==> config.mk <==
export PLATFORM = asap7
export DESIGN_NAME = if_id_stage
export DESIGN_NICKNAME = d
export VERILOG_FILES = /design/src/rtl/cpu_pkg.sv /design/src/rtl/hazard_unit.sv /design/src/rtl/if_id_stage.sv
export SDC_FILE = /design/constraint.sdc
export NUM_CORES = 1
export LEC_CHECK = 0
export BUFFER_PORTS_ARGS = -buffer_cell BUFx2_ASAP7_75t_R
export CORE_MARGIN = 1
export CORE_UTILIZATION = 50
export CORNER = BC
export CTS_CLUSTER_DIAMETER = 10
export DETAILED_ROUTE_END_ITERATION = 8
export GPL_TIMING_DRIVEN = 0
export HOLD_SLACK_MARGIN = 15.0
export PLACE_DENSITY = 0.8
export REMOVE_ABC_BUFFERS = 1
export SLEW_MARGIN = 40
export SYNTH_ARGS = -nofsm -noshare
export SYNTH_HDL_FRONTEND = slang
export SYNTH_SLANG_ARGS = --single-unit
==> constraint.sdc <==
# times in ps, capacitances in fF
create_clock -name clk_i -period 540 [get_ports clk_i]
set_input_delay 54 -clock clk_i [delete_from_list [all_inputs] [get_ports clk_i]]
set_output_delay 54 -clock clk_i [all_outputs]
set_load 5 [all_outputs]
==> src/rtl/cpu_pkg.sv <==
// Shared definitions for the 5-stage MIPS core: opcodes, ALUOp encodings,
// control-bundle bit positions (shared with the ID/EX register) and the
// main control decoder.
package cpu_pkg;

  localparam logic [5:0] OP_RTYPE = 6'b000000;
  localparam logic [5:0] OP_ADDI  = 6'b001000;
  localparam logic [5:0] OP_LW    = 6'b100011;
  localparam logic [5:0] OP_SW    = 6'b101011;
  localparam logic [5:0] OP_BEQ   = 6'b000100;
  localparam logic [5:0] OP_J     = 6'b000010;

  localparam logic [1:0] ALUOP_ADD   = 2'b00;
  localparam logic [1:0] ALUOP_SUB   = 2'b01;
  localparam logic [1:0] ALUOP_FUNCT = 2'b10;

  // wb bundle
  localparam int WB_REGWRITE = 1;
  localparam int WB_MEMTOREG = 0;
  // m bundle
  localparam int M_MEMREAD   = 1;
  localparam int M_MEMWRITE  = 0;
  // ex bundle
  localparam int EX_REGDST   = 3;
  localparam int EX_ALUOP_HI = 2;
  localparam int EX_ALUOP_LO = 1;
  localparam int EX_ALUSRC   = 0;

  typedef struct packed {
    logic [1:0] wb;
    logic [1:0] m;
    logic [3:0] ex;
  } ctrl_t;

  // Main control decoder; unknown opcodes (and j) yield an all-zero bundle.
  function automatic ctrl_t decode_ctrl(input logic [5:0] op);
    ctrl_t c;
    c = '0;
    case (op)
      OP_RTYPE: begin
        c.wb[WB_REGWRITE]               = 1'b1;
        c.ex[EX_REGDST]                 = 1'b1;
        c.ex[EX_ALUOP_HI:EX_ALUOP_LO]   = ALUOP_FUNCT;
      end
      OP_ADDI: begin
        c.wb[WB_REGWRITE]               = 1'b1;
        c.ex[EX_ALUSRC]                 = 1'b1;
        c.ex[EX_ALUOP_HI:EX_ALUOP_LO]   = ALUOP_ADD;
      end
      OP_LW: begin
        c.wb[WB_REGWRITE]               = 1'b1;
        c.wb[WB_MEMTOREG]               = 1'b1;
        c.m[M_MEMREAD]                  = 1'b1;
        c.ex[EX_ALUSRC]                 = 1'b1;
        c.ex[EX_ALUOP_HI:EX_ALUOP_LO]   = ALUOP_ADD;
      end
      OP_SW: begin
        c.m[M_MEMWRITE]                 = 1'b1;
        c.ex[EX_ALUSRC]                 = 1'b1;
        c.ex[EX_ALUOP_HI:EX_ALUOP_LO]   = ALUOP_ADD;
      end
      OP_BEQ: begin
        c.ex[EX_ALUOP_HI:EX_ALUOP_LO]   = ALUOP_SUB;
      end
      default: c = '0;
    endcase
    return c;
  endfunction

endpackage

==> src/rtl/hazard_unit.sv <==
// Load-use hazard detector: stalls the ID stage when the load sitting in
// ID/EX writes a register that the held instruction reads. $0 never stalls.
module hazard_unit (
  input  logic       valid_i,
  input  logic       idex_memread_i,
  input  logic [4:0] idex_rt_i,
  input  logic [4:0] rs_i,
  input  logic [4:0] rt_i,
  output logic       stall_o
);

  // Pure combinational compare against both source fields.
  always_comb begin
    stall_o = valid_i & idex_memread_i & (idex_rt_i != 5'd0) &
              ((idex_rt_i == rs_i) | (idex_rt_i == rt_i));
  end

endmodule

==> src/rtl/if_id_stage.sv <==
// IF/ID pipeline register plus instruction decode. Holds the fetched
// instruction and PC+4, produces the WB/M/EX control bundles, inserts a
// bubble on load-use hazards and resolves beq/j in ID (redirect + flush).
// Optional macro HAZARD_STATS_EN adds stall/flush event counters.
module if_id_stage
  import cpu_pkg::*;
(
  input  logic        clk_i,
  input  logic        rst_i,
  input  logic [31:0] pc4_i,
  input  logic [31:0] inst_i,
  input  logic [31:0] rs_data_i,
  input  logic [31:0] rt_data_i,
  input  logic        idex_memread_i,
  input  logic [4:0]  idex_rt_i,
  output logic [4:0]  rs_o,
  output logic [4:0]  rt_o,
  output logic [4:0]  rd_o,
  output logic [31:0] imm_o,
  output logic [31:0] pc4_o,
  output logic [1:0]  wb_o,
  output logic [1:0]  m_o,
  output logic [3:0]  ex_o,
  output logic        pc_write_o,
  output logic        pc_src_o,
  output logic [31:0] pc_target_o
`ifdef HAZARD_STATS_EN
  ,
  output logic [31:0] stall_cnt_o,
  output logic [31:0] flush_cnt_o
`endif
);

  logic [31:0] pc4_q, pc4_d;
  logic [31:0] inst_q, inst_d;
  logic        valid_q, valid_d;

  logic        stall;
  logic        live;
  logic [5:0]  op;
  ctrl_t       ctrl;
  logic        beq_taken;
  logic        jump;
  logic [31:0] br_target;
  logic [31:0] j_target;

  hazard_unit u_hazard (
    .valid_i        (valid_q),
    .idex_memread_i (idex_memread_i),
    .idex_rt_i      (idex_rt_i),
    .rs_i           (rs_o),
    .rt_i           (rt_o),
    .stall_o        (stall)
  );

  // Field extraction from the held instruction.
  always_comb begin
    op    = inst_q[31:26];
    rs_o  = inst_q[25:21];
    rt_o  = inst_q[20:16];
    rd_o  = inst_q[15:11];
    imm_o = {{16{inst_q[15]}}, inst_q[15:0]};
    pc4_o = pc4_q;
  end

  // Control decode; a flushed slot or a stall sends a bubble to ID/EX.
  always_comb begin
    live = valid_q & ~stall;
    ctrl = decode_ctrl(op);
    if (!live) begin
      ctrl = '0;
    end
    wb_o = ctrl.wb;
    m_o  = ctrl.m;
    ex_o = ctrl.ex;
  end

  // Branch/jump resolution; target defaults to the beq target when idle.
  always_comb begin
    br_target   = pc4_q + {imm_o[29:0], 2'b00};
    j_target    = {pc4_q[31:28], inst_q[25:0], 2'b00};
    beq_taken   = live & (op == OP_BEQ) & (rs_data_i == rt_data_i);
    jump        = live & (op == OP_J);
    pc_src_o    = beq_taken | jump;
    pc_target_o = jump ? j_target : br_target;
    pc_write_o  = ~stall;
  end

  // Next-state for IF/ID: stall holds, redirect flushes, otherwise load.
  always_comb begin
    pc4_d   = pc4_q;
    inst_d  = inst_q;
    valid_d = valid_q;
    if (stall) begin
      pc4_d   = pc4_q;
    end else if (pc_src_o) begin
      pc4_d   = '0;
      inst_d  = '0;
      valid_d = 1'b0;
    end else begin
      pc4_d   = pc4_i;
      inst_d  = inst_i;
      valid_d = 1'b1;
    end
  end

  // IF/ID register with synchronous reset.
  always_ff @(posedge clk_i) begin
    if (rst_i) begin
      pc4_q   <= '0;
      inst_q  <= '0;
      valid_q <= 1'b0;
    end else begin
      pc4_q   <= pc4_d;
      inst_q  <= inst_d;
      valid_q <= valid_d;
    end
  end

`ifdef HAZARD_STATS_EN
  logic [31:0] stall_cnt_q, stall_cnt_d;
  logic [31:0] flush_cnt_q, flush_cnt_d;

  // Event counters wrap naturally at 2^32.
  always_comb begin
    stall_cnt_d = stall_cnt_q + {31'd0, stall};
    flush_cnt_d = flush_cnt_q + {31'd0, pc_src_o};
  end

  // Counter registers, cleared by reset.
  always_ff @(posedge clk_i) begin
    if (rst_i) begin
      stall_cnt_q <= '0;
      flush_cnt_q <= '0;
    end else begin
      stall_cnt_q <= stall_cnt_d;
      flush_cnt_q <= flush_cnt_d;
    end
  end

  assign stall_cnt_o = stall_cnt_q;
  assign flush_cnt_o = flush_cnt_q;
`endif

endmodule

==> flow_summary_export.csv, run 1 <==
group,metric,value,unit
worst_setup_path,slowest_delay,62,ps
worst_setup_path,r2r_end,"inst_q[10]$_SDFFE_PP0N_",
timing,slew-limit-headroom,0.505,
global_route,grt_max_degree,66,
timing,worst_pin_slew,158,ps
yosys,netlist_area,95.0,sq um
timing,finalWorstPathRequiredPeriod,495,ps
timing,drv_slew,0,
worst_hold_path,hold_class,"input port to flip-flop",
yosys,avgSynthCellArea,0.117,sq um
yosys,synthSimpleGateAreaFrac,0.265,
worst_setup_path,critPathArrivalTime,441,ps
floorplanning,rows,50,
run,maxCapViolations,0,
yosys,synth_cells,813,
worst_setup_path,required,486,ps
route,firstDrtPassIters,4,
route,avgRoutedWirePerCell,1.93,um
route,route.m4.wl,221,um
floorplanning,die_w,15.8,um
cts,clkSinkCount,65,
yosys,synth-compound-area-share,0.232,
yosys,synthXorXnorAreaFrac,0.169,
timing,tns,0,ps
yosys,synth_fa_ha_area_frac,0.0132,
cts,clk_pin_slew,19,ps
worst_setup_path,start_kind,"flip-flop",
route,drtIter0Drc,131,
timing,clock_skew,3.44,ps
global_route,grt_pass1_vias,7026,
layout,diodes,0,
timing,hold_viol_final,0,
global_route,grt_overflow,0,
yosys,ys_types,38,
worst_setup_path,reg2reg_slack,110,ps
route,routed-wl-m3,965,um
yosys,synth_comb_area_leader,"simple AND/OR/NAND/NOR gates",
cts,htreeDepth,3,
place,place_area,111,sq um
place,hpwl,1700,um
timing,max_freq,2020,MHz
worst_setup_path,crit_path_max_fanout,24,
cts,clock_latency,48,ps
route,drtAntennaViolNets,0,
cts,cts_resized,0,
worst_hold_path,hold_end,"inst_q[19]$_SDFFE_PP0N_",
worst_hold_path,worstHoldStart,"inst_i[19]",
power_and_ir_drop,total_leakage_power,77.2,nW
floorplanning,core,185,sq um
route,num_vias,7386,
global_route,grt_first_pass_wirelength,3260,um
worst_setup_path,crit_path_frequent_cell,"BUFx6f",
layout,nNetsFinal,1127,
floorplanning,start_util,0.513,
cts,cts_root_buf,"BUFx4",
yosys,ys_ff_latch,65,
layout,nFillCells,1010,
yosys,ys.warnings.count,1,
worst_setup_path,crit_type,"flip-flop to output pin",
floorplanning,io_pins,257,
power_and_ir_drop,power_density,5930,nW/um^2
floorplanning,die_y,15.8,um
global_route,track_usage,0.101,
worst_setup_path,timing.rr.start,"inst_q[24]$_SDFFE_PP0N_",
worst_setup_path,slowest_stage,"AND3x1",
cts,ctsLongestPathBuffers,2,
timing,rsz0062_at_grt,"false",
yosys,ys_seq_area_frac,0.199,
timing,fin_crit_sh,0.917,
worst_setup_path,critPathCaptureType,"output pin",
place,io_buffers,256,
route,drc,0,
timing,setup_viol,0,
layout,drive_above_1_share,0.559,
status,status,"finished, final reports clean",
route,routed_wl,2110,um
cts,cts_hold_buf,0,
timing,whs,29.5,ps
place,place.gp.congestion,0.591,
cts,cts_buffers,9,
route,wl_m2,748,um
floorplanning,dieArea,249,sq um
route,vias_per_cell,6.75,
worst_hold_path,holdPathStages,4,
worst_setup_path,cp_cell_sequence,"XOR2x2 -> AND5x1 -> OAI21x1 -> BUFx6f -> BUFx6f -> BUFx6f -> AND3x1 -> AO21x2 -> BUFx12 -> BUFx2",
cts,cts_tree,"done",
worst_setup_path,r2r_cells,12,
power_and_ir_drop,ir_drop,1880,uV
layout,syn_to_final_growth,20.1,%
layout,postLayoutCellArea,114,sq um
cts,cts_setup_buffers,0,
==> area by class of cell <==
type / instances / area, sq um / share of cell area
clock buffer: 12 / 1.82 / 0.0160
sequential: 65 / 19.0 / 0.166
timing repair buffer: 274 / 21.9 / 0.191
inverter: 81 / 3.54 / 0.0310
tap: 100 / 2.92 / 0.0255
multi-input combinational: 559 / 64.7 / 0.567
clock inverter: 4 / 0.350 / 0.00307
==> cell usage after synthesis, drive strengths merged <==
| cell type | instances | area [sq um] |
|---|---|---|
| AND2 | 36 | 3.15 |
| AND3 | 19 | 1.66 |
| AND4 | 18 | 1.84 |
| AND5 | 11 | 1.28 |
| AO21 | 21 | 1.84 |
| AO211 | 1 | 0.233 |
| AO22 | 3 | 0.394 |
| AO221 | 2 | 0.292 |
| AO222 | 1 | 0.175 |
| AO31 | 2 | 0.467 |
| AO32 | 2 | 0.233 |
| AOI21 | 6 | 0.700 |
| AOI211 | 3 | 0.525 |
| AOI22 | 4 | 0.583 |
| BUF | 108 | 8.00 |
| DFFHQN | 65 | 19.0 |
| FA | 1 | 0.204 |
| INV | 81 | 3.54 |
| MAJ | 8 | 1.05 |
| NAND2 | 97 | 8.49 |
| NAND3 | 1 | 0.160 |
| NOR2 | 75 | 6.56 |
| NOR3 | 1 | 0.160 |
| OA21 | 32 | 3.27 |
| OA211 | 8 | 0.933 |
| OA22 | 66 | 9.62 |
| OA31 | 2 | 0.437 |
| OAI21 | 13 | 1.52 |
| OAI22 | 6 | 0.875 |
| OR2 | 8 | 0.700 |
| OR3 | 6 | 0.525 |
| OR4 | 5 | 0.510 |
| OR5 | 1 | 0.117 |
| XNOR2 | 75 | 12.0 |
| XOR2 | 25 | 4.01 |
==> cell families after synthesis <==
| group | count (synthesis) |
|---|---|
| compound gates | 172 |
| xor+xnor | 100 |
| fa+ha+maj | 9 |
| buf+inv | 189 |
| flops | 65 |
| simple gates | 278 |
==> worst max-delay path, delay by kind of cell, from the launching register on <==
| kind | cells | cell delay [ps] |
|---|---|---|
| flip-flops | 1 | 50 |
| buffers and inverters | 5 | 122 |
| AO/OA/AOI/OAI | 2 | 84 |
| XOR/XNOR | 1 | 29 |
| AND/OR/NAND/NOR | 2 | 94 |
==> placed cells by master, fill, tap and decap left out, drive strengths merged <==
| cell type | Yosys | final |
|---|---|---|
| AND2 | 36 | 36 |
| AND3 | 19 | 19 |
| AND4 | 18 | 18 |
| AND5 | 11 | 11 |
| AO21 | 21 | 21 |
| AO211 | 1 | 1 |
| AO22 | 3 | 3 |
| AO221 | 2 | 2 |
| AO222 | 1 | 1 |
| AO31 | 2 | 2 |
| AO32 | 2 | 2 |
| AOI21 | 6 | 6 |
| AOI211 | 3 | 3 |
| AOI22 | 4 | 4 |
| BUF | 108 | 286 |
| DFFHQN | 65 | 65 |
| FA | 1 | 1 |
| INV | 81 | 85 |
| MAJ | 8 | 8 |
| NAND2 | 97 | 97 |
| NAND3 | 1 | 1 |
| NOR2 | 75 | 75 |
| NOR3 | 1 | 1 |
| OA21 | 32 | 32 |
| OA211 | 8 | 8 |
| OA22 | 66 | 66 |
| OA31 | 2 | 2 |
| OAI21 | 13 | 13 |
| OAI22 | 6 | 6 |
| OR2 | 8 | 8 |
| OR3 | 6 | 6 |
| OR4 | 5 | 5 |
| OR5 | 1 | 1 |
| XNOR2 | 75 | 75 |
| XOR2 | 25 | 25 |
==> power breakdown <==
part           internal, mW  total [mW]  switching (mW)
Combinational         0.152       0.291           0.139
Sequential            0.191       0.214          0.0236
Clock                0.0940       0.172          0.0775
Total                 0.436       0.677           0.240
==> per-layer routing <==
layer | global-route usage | up-vias | part of all wire
M7 | 0 | - | 0
M6 | 0 | 0 | 0
M5 | 0.0537 | 0 | 0.083
M4 | 0.0378 | 167 | 0.10
M3 | 0.198 | 442 | 0.46
M2 | 0.205 | 3779 | 0.35
M1 | - | 2998 | -
==> state kept, by name (all words and copies together) (netlist names) <==
signal and cells:
inst_q 32, valid_q 1, pc4_o 32
==> worst max-delay path by stage <==
| stage | from | to | slack, ps |
|---|---|---|---|
| final | inst_q[24]$_SDFFE_PP0N_ | pc_src_o | 45 |
| after global routing | inst_q[24]$_SDFFE_PP0N_ | pc_src_o | 28 |
| after CTS | inst_q[24]$_SDFFE_PP0N_ | pc_src_o | 44 |
| after detailed placement | idex_rt_i[3] | pc_src_o | 80 |
| after global placement | idex_rt_i[3] | pc_src_o | -317 |
| after floorplan | idex_rt_i[3] | inst_q[0]$_SDFFE_PP0N_ | -167 |
==> metrics by stage <==
stage | setup WS, ps | cells | util | power (mW)
after CTS | 44.1 | 1093 | 0.613 | 0.679
after global placement | -317 | 1061 | 0.587 | 0.513
after detailed placement | 79.8 | 1077 | 0.601 | 0.511
after global routing | 28.1 | 1095 | 0.616 | 0.696
after floorplan | -167 | 705 | - | 0.433
final | 44.6 | 1095 | 0.616 | 0.677
Note: power is estimated with default switching activity, not from simulation.
==> run 2, diff against run 1 <==
- GPL_TIMING_DRIVEN: 0 -> not set
==> run 2 against run 1 <==
Maximum frequency up 16%. Cell count down 0.91%. Critical path type unchanged. Flip-flop and latch count unchanged. Clock skew about the same. Largest cell class unchanged. Sequential power about the same.
==> flow_summary_export.csv, run 2 (synthesized netlist as in run 1, its figures left out) <==
group,metric,value,unit
floorplanning,io_pins,257,
power_and_ir_drop,p_int,0.417,mW
timing,fin_ws,111,ps
global_route,track_usage,0.100,
layout,final_common_cell,"BUFx2",
cts,cts_hold_buf,0,
cts,clock_latency,48,ps
floorplanning,die_y,15.8,um
floorplanning,rows,50,
place,place_area,110,sq um
timing,finalWorstPathRequiredPeriod,429,ps
route,avgRoutedWirePerCell,1.92,um
status,status,"finished, final reports clean",
layout,diodes,0,
timing,hold_viol_final,0,
place,placed_cells,1070,
layout,final_cell_mix,"BUFx2 (257), NAND2x1 (97), INVx1 (81), NOR2x1 (75), XNOR2x2 (74)",
layout,multiInputGateArea,64.5,sq um
power_and_ir_drop,switchingPower,0.230,mW
route,routed_wl,2090,um
place,hpwl,1690,um
worst_hold_path,hold_class,"input port to flip-flop",
worst_setup_path,critPathArrivalTime,375,ps
power_and_ir_drop,p_sw_frac,0.355,
layout,drive_above_1_share,0.551,
route,drtIter0Drc,187,
power_and_ir_drop,p_comb_frac,0.449,
worst_setup_path,critPathCaptureType,"output pin",
power_and_ir_drop,total_leakage_power,72.8,nW
floorplanning,start_util,0.513,
power_and_ir_drop,power_density,5790,nW/um^2
layout,postLayoutCellArea,112,sq um
route,firstDrtPassIters,4,
worst_setup_path,slowest_stage,"AND3x1",
layout,nFillCells,1069,
cts,cts_root_buf,"BUFx4",
worst_setup_path,required,486,ps
power_and_ir_drop,ir_drop,1690,uV
timing,slew-limit-headroom,0.293,
timing,fin_crit_sh,0.794,
global_route,grt_pass1_vias,7223,
power_and_ir_drop,p_clk_frac,0.222,
route,vias_per_cell,6.79,
cts,clkSinkCount,65,
timing,rsz0062_at_grt,"false",
timing,worst_pin_slew,226,ps
worst_setup_path,cp_cell_sequence,"XOR2x2 -> AND5x1 -> OAI21x1 -> BUFx6f -> AND3x1 -> AO21x1 -> BUFx3 -> BUFx2",
cts,cts_setup_buffers,0,
timing,setup_viol,0,
layout,post-route-util,0.603,
worst_setup_path,crit_path_max_fanout,81,
worst_setup_path,crit_type,"flip-flop to output pin",
layout,nNetsFinal,1118,
global_route,grt_first_pass_wirelength,3260,um
floorplanning,die_w,15.8,um
worst_setup_path,start_kind,"flip-flop",
timing,clock_skew,3.48,ps
layout,final_cells,1085,
worst_setup_path,slowest_delay,71,ps
cts,ctsLongestPathBuffers,2,
place,dp_slack,133,ps
route,drc,0,
run,maxCapViolations,0,
layout,syn_to_final_growth,17.5,%
timing,drv_slew,0,
cts,cts_resized,0,
timing,whs,31.0,ps
place,place.gp.congestion,0.580,
floorplanning,dieArea,249,sq um
global_route,grt_max_degree,82,
route,drtAntennaViolNets,0,
route,num_vias,7370,
power_and_ir_drop,fin_total_pwr,0.647,mW
global_route,grt_overflow,0,
cts,cts_tree,"done",
floorplanning,core,185,sq um
cts,cts_buffers,9,
timing,tns,0,ps
cts,clk_pin_slew,17,ps
place,io_buffers,256,
cts,htreeDepth,3,
power_and_ir_drop,p_seq_frac,0.328,
timing,max_freq,2330,MHz
layout,regArea,19.0,sq um
[run 2: changes by cell type in the layout (fill, tap and decap cells not counted), sizes merged]
| cell | delta |
|---|---|
| INV | -3 |
| BUF | -7 |
[run 2: final cells by class]
class / instances / area share
clock buffers: 14 / 0.0151
multi-input cells: 559 / 0.578
inverters: 81 / 0.0317
flip-flops and latches: 65 / 0.170
repair buffers: 265 / 0.179
clock inverters: 1 / 0.000653
well taps: 100 / 0.0261
[run 2: worst max-delay path: cells and delay by family (launching register included)]
| family | cells | cell delay, ps |
|---|---|---|
| AND/OR/NAND/NOR | 2 | 102 |
| buffers and inverters | 3 | 77 |
| flip-flops | 1 | 49 |
| XOR/XNOR | 1 | 28 |
| AO/OA/AOI/OAI | 2 | 47 |
[run 2: worst paths after layout]
path / start / end / slack, ps / cells after the start
worst max-delay path: inst_q[24]$_SDFFE_PP0N_ / pc_src_o / 111 / 8
worst max register to register: inst_q[24]$_SDFFE_PP0N_ / pc4_o[12]$_SDFFE_PP0N_ / 179 / 9
worst min-delay path: inst_i[24] / inst_q[24]$_SDFFE_PP0N_ / 31 / 4
worst min register to register: pc4_o[0]$_SDFFE_PP0N_ / pc4_o[0]$_SDFFE_PP0N_ / 47 / 2
[run 2: power by group through the flow]
stage | combinational, mW | clock (mW) | sequential (mW)
final | 0.291 | 0.144 | 0.213
after floorplan | 0.217 | 0 | 0.217
after global routing | 0.301 | 0.151 | 0.214
after global placement | 0.289 | 0 | 0.218
after CTS | 0.292 | 0.146 | 0.213
after detailed placement | 0.291 | 0 | 0.218
[run 2: routing by layer]
metal | routed length, um | global-route usage
M7 | 0 | 0
M6 | 0 | 0
M5 | 181 | 0.0525
M4 | 216 | 0.0407
M3 | 945 | 0.197
M2 | 743 | 0.202
==> run 3, diff against run 2 <==
- ABC_AREA: not set -> 1
- PLACE_DENSITY: 0.8 -> 0.79
- clock period: 540 -> 408 ps (I/O delays scaled with it)
==> run 3 against run 2 <==
Clock power up 64%. Die area grew 9.7%. Combinational power grew 48%. Global-route usage rose by 1.2 points. Via count grew 14%. Total power grew 44%. Setup slack got worse by 88 ps. Critical endpoint is now pc_target_o[18].
==> flow_summary_export.csv, run 3 <==
group,metric,value,unit
route,vias_per_cell,6.46,
yosys,yosysMostFrequentCell,"NAND2x1",
timing,setup_viol,0,
place,place_area,122,sq um
worst_hold_path,holdPathStages,4,
global_route,m3_usage,0.230,
yosys,synth-compound-area-share,0.212,
yosys,synthXorXnorAreaFrac,0.141,
power_and_ir_drop,total_leakage_power,83.2,nW
route,num_vias,8379,
timing,slew-limit-headroom,0.398,
place,placed_cells,1218,
cts,htreeDepth,3,
layout,diodes,0,
layout,final_cell_mix,"BUFx2 (320), NAND2x1 (140), INVx1 (124), AOI21x1 (113), NOR2x1 (86)",
layout,drive_above_1_share,0.427,
yosys,ys_types,26,
layout,nNetsFinal,1324,
place,io_buffers,256,
global_route,busiest_layer,"M3",
worst_setup_path,r2r_cells,10,
worst_setup_path,r2r_end,"inst_q[10]$_SDFFE_PP0N_",
floorplanning,rows,53,
power_and_ir_drop,ir_drop,3160,uV
global_route,m2_usage,0.225,
yosys,ys_ff_latch,65,
route,drtIter0Drc,112,
global_route,grt_first_pass_wirelength,4010,um
layout,final_common_cell,"BUFx2",
timing,drv_slew,0,
route,drc,0,
floorplanning,die_w,16.5,um
layout,syn_to_final_growth,22.4,%
yosys,synth_comb_area_leader,"simple AND/OR/NAND/NOR gates",
worst_setup_path,critPathArrivalTime,344,ps
worst_setup_path,critPathCaptureType,"output pin",
cts,cts_buffers,9,
global_route,track_usage,0.112,
yosys,ys.warnings.count,1,
cts,ctsLongestPathBuffers,2,
yosys,synth_fa_ha_area_frac,0.0119,
timing,finalWorstPathRequiredPeriod,385,ps
worst_setup_path,reg2reg_slack,91,ps
yosys,synthTopCellsByArea,"DFFHQNx1 (18%), AOI21x1 (12%), NAND2x1 (12%), NAND3x1 (10%), XOR2x2 (9.4%)",
global_route,grt_pass1_vias,8393,
global_route,m4_usage,0.0523,
layout,post-route-util,0.624,
cts,clkSinkCount,65,
cts,clock_latency,48,ps
yosys,ys_seq_area_frac,0.179,
yosys,synth_cells,930,
yosys,synthSimpleGateAreaFrac,0.341,
route,firstDrtPassIters,4,
timing,fin_crit_sh,0.943,
layout,postLayoutCellArea,129,sq um
timing,max_freq,2600,MHz
place,place.gp.congestion,0.584,
worst_setup_path,crit_start,"inst_q[15]$_SDFFE_PP0N_",
yosys,avgSynthCellArea,0.114,sq um
run,maxCapViolations,0,
yosys,yosys.area.top_type,"DFFHQNx1",
route,drtAntennaViolNets,0,
timing,rsz0062_at_grt,"false",
route,routed_wl,2530,um
cts,cts_tree,"done",
worst_setup_path,start_kind,"flip-flop",
worst_hold_path,hold_class,"input port to flip-flop",
floorplanning,io_pins,257,
timing,clock_skew,3.27,ps
power_and_ir_drop,power_density,7230,nW/um^2
yosys,yosys.area.top_type_share,0.179,
yosys,netlist_area,106,sq um
floorplanning,die_y,16.5,um
timing,hold_viol_final,0,
status,status,"finished, final reports clean",
worst_setup_path,timing.rr.start,"inst_q[17]$_SDFFE_PP0N_",
yosys,ys_top_cells_by_count,"NAND2x1 (140), INVx1 (125), AOI21x1 (113)",
worst_setup_path,crit_path_max_fanout,34,
yosys,synth_flop_cell,"DFFHQNx1",
route,avgRoutedWirePerCell,1.95,um
cts,cts_root_buf,"BUFx4",
place,hpwl,2080,um
worst_setup_path,required,367,ps
global_route,grt_overflow,0,
floorplanning,start_util,0.510,
layout,final_cells,1298,
yosys,async_reset_ff_frac,0,
global_route,grt_max_degree,44,
floorplanning,dieArea,273,sq um
worst_setup_path,crit_type,"flip-flop to output pin",
cts,cts_resized,0,
floorplanning,core,207,sq um
cts,clk_pin_slew,22,ps
timing,worst_pin_slew,193,ps
worst_setup_path,endpoint,"pc_target_o[18]",
run 3: timing repair:
action	4_1_cts	5_1_grt
hold endpoints to repair	64	0
setup endpoints to repair	0	0
setup buffers	0	0
hold buffers	64	0
run 3: power breakdown:
group	switching, mW	internal (mW)	leakage [nW]
registers	0.0161	0.252	10.4
logic	0.239	0.192	70.9
clock network	0.109	0.127	1.97
run 3: layout make-up:
cell class | instances | area [sq um]
clock inverters | 5 | 0.685
clock buffers | 11 | 1.79
inverters | 127 | 5.61
flip-flops and latches | 65 | 19.0
fillers | 1171 | 77.8
repair buffers | 332 | 24.7
multi-input cells | 652 | 74.5
well taps | 106 | 3.09
run 3: layer usage:
metal | vias to the layer above | routed length, um | share of wire
M7 | - | 0 | 0
M6 | 0 | 0 | 0
M5 | 0 | 122 | 0.048
M4 | 159 | 291 | 0.12
M1 | 3394 | - | -
M3 | 477 | 1240 | 0.49
M2 | 4349 | 869 | 0.34
run 3: how the worst min path moves through the flow:
stage	startpoint	end
after CTS	pc4_i[5]	pc4_o[5]$_SDFFE_PP0N_
after global routing	pc4_i[5]	pc4_o[5]$_SDFFE_PP0N_
after global placement	inst_q[27]$_SDFFE_PP0N_	inst_q[27]$_SDFFE_PP0N_
final	inst_i[2]	inst_q[2]$_SDFFE_PP0N_
after floorplan	rst_i	inst_q[0]$_SDFFE_PP0N_
after detailed placement	inst_q[27]$_SDFFE_PP0N_	inst_q[27]$_SDFFE_PP0N_
run 3: logic make-up after synthesis:
| kind of cell | after synthesis |
|---|---|
| AO/OA/AOI/OAI | 200 |
| XOR/XNOR | 93 |
| adder cells (fa/ha/maj) | 9 |
| buffers and inverters | 213 |
| flip-flops | 65 |
| AND/OR/NAND/NOR | 350 |
run 3: metrics by stage:
step / power [mW] / setup TNS, ps / setup slack [ps] / hold slack [ps]
2_1_floorplan: 0.587 / -38638 / -554 / 35.5
3_3_place_gp: 0.692 / 0 / 84.3 / 52.8
3_5_place_dp: 0.694 / 0 / 80.4 / 53.8
4_1_cts: 0.938 / 0 / 25.1 / 18.3
5_1_grt: 0.962 / 0 / 7.44 / 17.1
6_report: 0.935 / 0 / 23.3 / 19.4
run 3: worst max-delay path: stages, from the launching register on:
cell      delay, ps
DFFHQNx1         75
INVx2            53
NAND2x1          24
OAI21x1          15
INVx1            12
OAI21x1          13
AOI21x1          15
OA21x2           19
XNOR2x2          25
AO21x1           16
BUFx2            21
